**config.mk**
```make
export PLATFORM = asap7
export DESIGN_NAME = mem_access_stage_flat
export DESIGN_NICKNAME = d
export VERILOG_FILES = /design/src/rtl/mem_access_stage_if.sv /design/src/rtl/mem_access_stage.sv /design/src/flat_wrapper.sv
export SDC_FILE = /design/constraint.sdc
export NUM_CORES = 1
export LEC_CHECK = 0
export BUFFER_PORTS_ARGS = -buffer_cell BUFx2_ASAP7_75t_R
export CAP_MARGIN = 25
export CORE_MARGIN = 0.5
export CORE_UTILIZATION = 45
export CORNER = WC
export CTS_BUF_LIST = BUFx8_ASAP7_75t_R
export DETAILED_ROUTE_END_ITERATION = 7
export PLACE_DENSITY = 0.71
export RECOVER_POWER = 100
export SLEW_MARGIN = 0
export SYNTH_ARGS = -nofsm -noshare
export SYNTH_HDL_FRONTEND = slang
export SYNTH_SLANG_ARGS = --single-unit
```
**constraint.sdc**
```tcl
# times in ps, capacitances in fF
create_clock -name clk -period 640 [get_ports clk]
set_clock_uncertainty 5 [all_clocks]
set_input_delay 192 -clock clk [delete_from_list [all_inputs] [get_ports clk]]
set_output_delay 192 -clock clk [all_outputs]
set_load 5 [all_outputs]
```
**src/rtl/mem_access_stage_if.sv**
```systemverilog
// mem_access_stage_if: data-memory request/ready bus between the MEM stage and data memory
interface mem_access_stage_if;
  logic        dmem_req;
  logic        dmem_we;
  logic [31:0] dmem_addr;
  logic [31:0] dmem_wdata;
  logic [3:0]  dmem_be;
  logic        dmem_ready;
  logic [31:0] dmem_rdata;
  modport master(output dmem_req, dmem_we, dmem_addr, dmem_wdata, dmem_be, input dmem_ready, dmem_rdata);
  modport slave(input dmem_req, dmem_we, dmem_addr, dmem_wdata, dmem_be, output dmem_ready, dmem_rdata);
endinterface

```
**src/rtl/mem_access_stage.sv**
```systemverilog
// mem_access_stage: pipeline MEM stage doing sized aligned loads/stores over a req/ready bus
module mem_access_stage #(
  parameter int MAX_WAIT = 16
) (
  input  logic                      clk,
  input  logic                      rst,
  input  logic                      in_valid,
  input  logic                      in_MemWrite,
  input  logic                      in_MemRead,
  input  logic                      in_RegWrite,
  input  logic [4:0]                in_RegDest,
  input  logic                      in_MemToReg,
  input  logic [2:0]                in_MemSize,
  input  logic [31:0]               in_AluResult,
  input  logic [31:0]               in_StoreData,
  output logic                      stall,
  mem_access_stage_if.master        mem,
  output logic                      out_valid,
  output logic                      out_RegWrite,
  output logic [4:0]                out_RegDest,
  output logic                      out_MemToReg,
  output logic [31:0]               out_data_out,
  output logic [31:0]               out_AluResult,
  output logic                      out_fault,
  output logic [1:0]                out_fault_cause
);
  localparam int CW = MAX_WAIT > 1 ? $clog2(MAX_WAIT) : 1;
  localparam logic [CW-1:0] LAST = CW'(MAX_WAIT - 1);
  typedef enum logic {IDLE, WAIT} state_t;
  state_t      state_q;
  logic [CW-1:0] cnt_q;
  logic        ctx_rw_q, ctx_we_q, ctx_m2r_q;
  logic [4:0]  ctx_dst_q;
  logic [2:0]  ctx_size_q;
  logic [31:0] ctx_alu_q;
  logic        mem_op, illegal, misal, rw_d, timeout;
  logic [1:0]  s, cause_d;
  logic [3:0]  be_d;
  logic [31:0] wdata_d, ld_d;
  logic [15:0] lane;
  assign stall = (state_q == WAIT);
  // Decode the incoming op (legality, lanes) and extract load data from the latched request
  always_comb begin
    s = in_AluResult[1:0];
    mem_op = in_MemRead | in_MemWrite;
    illegal = mem_op & ((in_MemRead & in_MemWrite) | (in_MemSize == 3'b011) | (in_MemSize[2:1] == 2'b11) | (in_MemWrite & in_MemSize[2]));
    misal = mem_op & (((in_MemSize[1:0] == 2'b01) & s[0]) | ((in_MemSize[1:0] == 2'b10) & (s != 2'b00)));
    cause_d = illegal ? 2'b11 : misal ? 2'b01 : 2'b00;
    rw_d = in_RegWrite & (in_RegDest != 5'd0);
    be_d = ~in_MemWrite ? 4'b0000 : (in_MemSize[1:0] == 2'b00) ? 4'b0001 << s : (in_MemSize[1:0] == 2'b01) ? 4'b0011 << s : 4'b1111;
    wdata_d = ~in_MemWrite ? 32'd0 : (in_MemSize[1:0] == 2'b00) ? {4{in_StoreData[7:0]}} : (in_MemSize[1:0] == 2'b01) ? {2{in_StoreData[15:0]}} : in_StoreData;
    lane = 16'(mem.dmem_rdata >> {ctx_alu_q[1:0], 3'b000});
    ld_d = (ctx_size_q[1:0] == 2'b00) ? {{24{~ctx_size_q[2] & lane[7]}}, lane[7:0]} : (ctx_size_q[1:0] == 2'b01) ? {{16{~ctx_size_q[2] & lane[15]}}, lane} : mem.dmem_rdata;
    timeout = (MAX_WAIT != 0) && (cnt_q == LAST);
  end
  // IDLE/WAIT controller owning the memory request and the MEM/WB register
  always_ff @(posedge clk or negedge rst) begin
    if (!rst) begin
      state_q <= IDLE;
      cnt_q <= '0;
      ctx_rw_q <= 1'b0;
      ctx_we_q <= 1'b0;
      ctx_m2r_q <= 1'b0;
      ctx_dst_q <= '0;
      ctx_size_q <= '0;
      ctx_alu_q <= '0;
      mem.dmem_req <= 1'b0;
      mem.dmem_we <= 1'b0;
      mem.dmem_addr <= '0;
      mem.dmem_wdata <= '0;
      mem.dmem_be <= '0;
      out_valid <= 1'b0;
      out_RegWrite <= 1'b0;
      out_RegDest <= '0;
      out_MemToReg <= 1'b0;
      out_data_out <= '0;
      out_AluResult <= '0;
      out_fault <= 1'b0;
      out_fault_cause <= '0;
    end else if (state_q == IDLE) begin
      out_valid <= in_valid & (~mem_op | (cause_d != 2'b00));
      out_RegWrite <= in_valid & ~mem_op & rw_d;
      out_fault <= in_valid & (cause_d != 2'b00);
      out_fault_cause <= in_valid ? cause_d : 2'b00;
      out_data_out <= '0;
      if (in_valid) begin
        out_RegDest <= in_RegDest;
        out_MemToReg <= in_MemToReg;
        out_AluResult <= in_AluResult;
      end
      if (in_valid & mem_op & (cause_d == 2'b00)) begin
        state_q <= WAIT;
        cnt_q <= '0;
        mem.dmem_req <= 1'b1;
        mem.dmem_we <= in_MemWrite;
        mem.dmem_addr <= {in_AluResult[31:2], 2'b00};
        mem.dmem_wdata <= wdata_d;
        mem.dmem_be <= be_d;
        ctx_rw_q <= in_MemRead & rw_d;
        ctx_we_q <= in_MemWrite;
        ctx_m2r_q <= in_MemToReg;
        ctx_dst_q <= in_RegDest;
        ctx_size_q <= in_MemSize;
        ctx_alu_q <= in_AluResult;
      end
    end else if (mem.dmem_ready | timeout) begin
      state_q <= IDLE;
      mem.dmem_req <= 1'b0;
      out_valid <= 1'b1;
      out_RegWrite <= mem.dmem_ready & ctx_rw_q;
      out_RegDest <= ctx_dst_q;
      out_MemToReg <= ctx_m2r_q;
      out_AluResult <= ctx_alu_q;
      out_data_out <= (mem.dmem_ready & ~ctx_we_q) ? ld_d : 32'd0;
      out_fault <= ~mem.dmem_ready;
      out_fault_cause <= mem.dmem_ready ? 2'b00 : 2'b10;
    end else begin
      cnt_q <= cnt_q + CW'(1);
      out_valid <= 1'b0;
      out_RegWrite <= 1'b0;
      out_fault <= 1'b0;
      out_fault_cause <= 2'b00;
    end
  end
endmodule

```
**src/flat_wrapper.sv**
```systemverilog
// flat-port wrapper written by rule: the top's interface ports become plain ports
module mem_access_stage_flat 
#(
  parameter int MAX_WAIT = 16
)
  (clk, rst, in_valid, in_MemWrite, in_MemRead, in_RegWrite, in_RegDest, in_MemToReg, in_MemSize, in_AluResult, in_StoreData, stall, out_valid, out_RegWrite, out_RegDest, out_MemToReg, out_data_out, out_AluResult, out_fault, out_fault_cause, mem_dmem_req, mem_dmem_we, mem_dmem_addr, mem_dmem_wdata, mem_dmem_be, mem_dmem_ready, mem_dmem_rdata);
  mem_access_stage_if mem_i ();
  input  logic clk;
  input  logic rst;
  input  logic in_valid;
  input  logic in_MemWrite;
  input  logic in_MemRead;
  input  logic in_RegWrite;
  input  logic [4:0] in_RegDest;
  input  logic in_MemToReg;
  input  logic [2:0] in_MemSize;
  input  logic [31:0] in_AluResult;
  input  logic [31:0] in_StoreData;
  output logic stall;
  output logic out_valid;
  output logic out_RegWrite;
  output logic [4:0] out_RegDest;
  output logic out_MemToReg;
  output logic [31:0] out_data_out;
  output logic [31:0] out_AluResult;
  output logic out_fault;
  output logic [1:0] out_fault_cause;
  output wire logic [$bits(mem_i.dmem_req)-1:0] mem_dmem_req;
  output wire logic [$bits(mem_i.dmem_we)-1:0] mem_dmem_we;
  output wire logic [$bits(mem_i.dmem_addr)-1:0] mem_dmem_addr;
  output wire logic [$bits(mem_i.dmem_wdata)-1:0] mem_dmem_wdata;
  output wire logic [$bits(mem_i.dmem_be)-1:0] mem_dmem_be;
  input wire logic [$bits(mem_i.dmem_ready)-1:0] mem_dmem_ready;
  input wire logic [$bits(mem_i.dmem_rdata)-1:0] mem_dmem_rdata;
  assign mem_dmem_req = mem_i.dmem_req;
  assign mem_dmem_we = mem_i.dmem_we;
  assign mem_dmem_addr = mem_i.dmem_addr;
  assign mem_dmem_wdata = mem_i.dmem_wdata;
  assign mem_dmem_be = mem_i.dmem_be;
  assign mem_i.dmem_ready = mem_dmem_ready;
  assign mem_i.dmem_rdata = mem_dmem_rdata;
  mem_access_stage #(.MAX_WAIT(MAX_WAIT)) u_core (.clk(clk), .rst(rst), .in_valid(in_valid), .in_MemWrite(in_MemWrite), .in_MemRead(in_MemRead), .in_RegWrite(in_RegWrite), .in_RegDest(in_RegDest), .in_MemToReg(in_MemToReg), .in_MemSize(in_MemSize), .in_AluResult(in_AluResult), .in_StoreData(in_StoreData), .stall(stall), .mem(mem_i), .out_valid(out_valid), .out_RegWrite(out_RegWrite), .out_RegDest(out_RegDest), .out_MemToReg(out_MemToReg), .out_data_out(out_data_out), .out_AluResult(out_AluResult), .out_fault(out_fault), .out_fault_cause(out_fault_cause));
endmodule
```
==> qor.csv <==
stage,metric,value,unit
detailed_routing,M3 WL,1370,um
setup_path,Required @ worst endpoint,749,ps
timing,RSZ-0062 raised after global routing,false,
detailed_routing,DR pass1 iterations,4,
power_and_ir_drop,maximum vdd drop,2.16,mV
detailed_routing,routed len/inst,2.01,um
flow_run,max cap viols,0,
yosys,Yosys reg bits,160,
clocking,CTS Buf Count,17,
setup_path,CP arrival,665,ps
yosys,library cells used by synthesis,36,
yosys,post-synth top area share,48.4,%
floorplan,die height,17.7,um
detailed_routing,Vias/cell,6.77,
setup_path,Reg-to-Reg Start,u_core.stall$_DFF_PN0_,
timing,min Tclk post-route,555,ps
yosys,area of the mapped netlist,125,um^2
power_and_ir_drop,switching pwr,308,uW
final_layout,area of the multi-input gates,49.4,um^2
detailed_routing,detailed router's first-iteration violation count,239,
timing,Worst Tran Pin Value,480,ps
setup_path,"delay-heaviest family, CP",buffers and inverters,
setup_path,crit path kind,in2async,
floorplan,Die ar.,313,um^2
timing,Peak Freq,1800,MHz
power_and_ir_drop,clock power share,24.1,%
clocking,Worst-Skew Late Latency,91,ps
timing,Final Hold Slack,77.9,ps
final_layout,Nets,1380,
setup_path,crit start category,primary input,
power_and_ir_drop,internal power,457,uW
yosys,Synth area leaders,"DFFASRHQNx1 48%, AO21x1 6.8%, AND2x2 5.5%, INVx1 5.5%, OA211x2 4.7%",
floorplan,die width,17.7,um
place,gpl congestion,0.561,
place,number of port buffers,255,
timing,"Slew Viols, Final",119,
clocking,clock sink total,160,
final_layout,fillers,1588,
yosys,sequential-to-total area share from yosys stat,48.4,%
timing,Final Cycle Share,86.8,%
setup_path,Critical Path Max Stage Delay,230,ps
timing,final setup fails,0,
worst_hold_path,HP Class,reg2reg,
timing,Setup TNS Final,0,ps
yosys,Post-synth top flop,DFFASRHQNx1,
floorplan,I/O pins,258,
clocking,Clock transition at path regs,28,ps
timing,Slew HR,-50.1,%
final_layout,Sequential Area,60.7,um^2
timing,endpoints failing hold,0,
grt,first-pass GRT wire length,4500,um
yosys,Syn Area/Cell,0.138,um^2
final_layout,area growth from synthesis to layout,22.4,%
setup_path,critical path peak fanout,69,
yosys,Yosys top cell by area,DFFASRHQNx1,
clocking,CTS root buf,BUFx8,
power_and_ir_drop,Comb power frac,39.7,%
power_and_ir_drop,Net Sw Frac,40.2,%
yosys,yosys synthesis warning count,1,
power_and_ir_drop,static leakage,1480,nW
setup_path,critical-path cell list,BUFx2 -> BUFx2,
yosys,Post-synth top cells,"160 x DFFASRHQNx1, 157 x INVx1, 97 x AO21x1",
setup_path,CP Capture Type,asynchronous set/reset pin,
power_and_ir_drop,Flop pwr share,36.3,%
clocking,CTS tree,done,
floorplan,Core ar.,274,um^2
yosys,most frequent cell after synthesis,DFFASRHQNx1,
grt,vias in the first global route,8876,
detailed_routing,M2 WL,1040,um
outcome,status,"finished, violations left",
final_layout,share of cells above drive strength 1,40.9,%
setup_path,crit-path most repeated cell,BUFx2,
grt,gr usage total,11.0,%
floorplan,row count,61,
grt,largest net degree at the start of global routing,70,
clocking,worst-case clock buffer depth,2,
grt,global route overflow,0,
place,hpwl dp,2090,um
yosys,Syn Inst Count,907,
clocking,cts hold-fix bufs,0,
detailed_routing,Routed WL,2820,um
clocking,setup bufs post-CTS,0,
floorplan,initial core utilization,45.8,%
detailed_routing,number of remaining DRC errors,0,
worst_hold_path,HP Start,u_core.out_AluResult[23]$_DFFE_PN0P_,
clocking,H-Tree Depth,4,
clocking,post-CTS sizing,0,
detailed_routing,WL M4,322,um
power_and_ir_drop,Pwr Density,4990,nW/um^2
final_layout,final core utilization,56.0,%
final_layout,Inserted Diodes,0,
setup_path,worst path bufs/invs,2,
yosys,Async SR Flop Fraction,100,%
outcome,failing checks,max-slew violations,
detailed_routing,routed vias,9498,
setup_path,crit path max-delay cell type,BUFx2,
detailed_routing,ANT nets after route,0,
setup_path,crit path launch,rst,
power_and_ir_drop,total chip power,766,uW
-- registers in the layout (all words and copies together), names as in the netlist, 3 cells and up --
name and flops:
u_core.mem.dmem_wdata 32, u_core.out_AluResult 32, u_core.out_data_out 32, u_core.ctx_alu_q 31, u_core.ctx_dst_q 5, u_core.out_RegDest 5
u_core.cnt_q 4, u_core.mem.dmem_be 4, u_core.ctx_size_q 3
-- metal layers --
layer / up-vias / part of all wire, % / global-route usage (%)
M6: 0 / 0 / 0
M3: 688 / 48 / 21.2
M2: 5143 / 37 / 26.4
M7: - / 0 / 0
M1: 3523 / - / -
M4: 144 / 11 / 3.93
M5: 0 / 3.0 / 2.83
-- power groups by stage --
stage / registers (mW) / logic (mW) / clock network, mW
after global routing: 0.281 / 0.317 / 0.193
final: 0.278 / 0.304 / 0.184
after floorplan: 0.276 / 0.245 / 0
after global placement: 0.281 / 0.304 / 0
after CTS: 0.278 / 0.306 / 0.186
after detailed placement: 0.282 / 0.306 / 0
-- cells by family (layout without fill, tap and decap cells) --
group           after synthesis  after routing  synth area share [%]
flops                       160            160                  48.4
simple gates                199            199                  14.1
other cells                   2            162                0.0698
compound gates              290            290                  25.4
buf+inv                     256            470                  12.0
-- worst paths after layout --
kind | end | slack (ps) | depth (start not counted)
worst min register to register | u_core.out_AluResult[23]$_DFFE_PN0P_ | 78 | 1
max in group clk | u_core.ctx_m2r_q$_DFFE_PN0P_ | 87 | 7
worst max-delay path | u_core.mem.dmem_be[0]$_DFFE_PN0P_ | 85 | 2
min in group asynchronous | u_core.ctx_alu_q[4]$_DFFE_PN0P_ | 202 | 1
worst min-delay path | u_core.out_AluResult[23]$_DFFE_PN0P_ | 78 | 1
worst max register to register | u_core.out_data_out[14]$_DFFE_PN0P_ | 127 | 5
-- metrics by stage --
stage | setup WS, ps | area (um^2) | std cells
after floorplan | 119 | 132 | 1067
after global placement | 62.7 | 149 | 1371
after detailed placement | 63.4 | 149 | 1371
after CTS | 114 | 154 | 1403
after global routing | 57.2 | 153 | 1403
final | 84.5 | 153 | 1403
-- area by class of cell --
| cell class | instances | area share, % |
|---|---|---|
| sequential | 160 | 39.5 |
| tap | 122 | 2.32 |
| tie | 162 | 4.62 |
| multi-input combinational | 489 | 32.2 |
| inverter | 161 | 4.62 |
| timing repair buffer | 277 | 13.2 |
| clock buffer | 18 | 2.05 |
| clock inverter | 14 | 1.42 |
-- cells in the final DEF, fill, tap and decap left out, types with 4 or more instances in the layout --
master / instances
BUFx2: 274
DFFASRHQNx1: 160
TIEHIx1: 160
INVx1: 159
AO21x1: 97
AND2x2: 79
NAND2x1: 56
OA211x2: 51
AOI21x1: 40
OR2x2: 37
AO32x1: 28
OA21x2: 25
BUFx8: 18
AO22x1: 16
AO22x2: 9
NOR2x1: 8
OR3x1: 7
AO221x1: 7
AO222x2: 7
AND3x1: 5
AO21x2: 4
INVx6: 4
No activity file was read; power rests on OpenSTA's default activity.
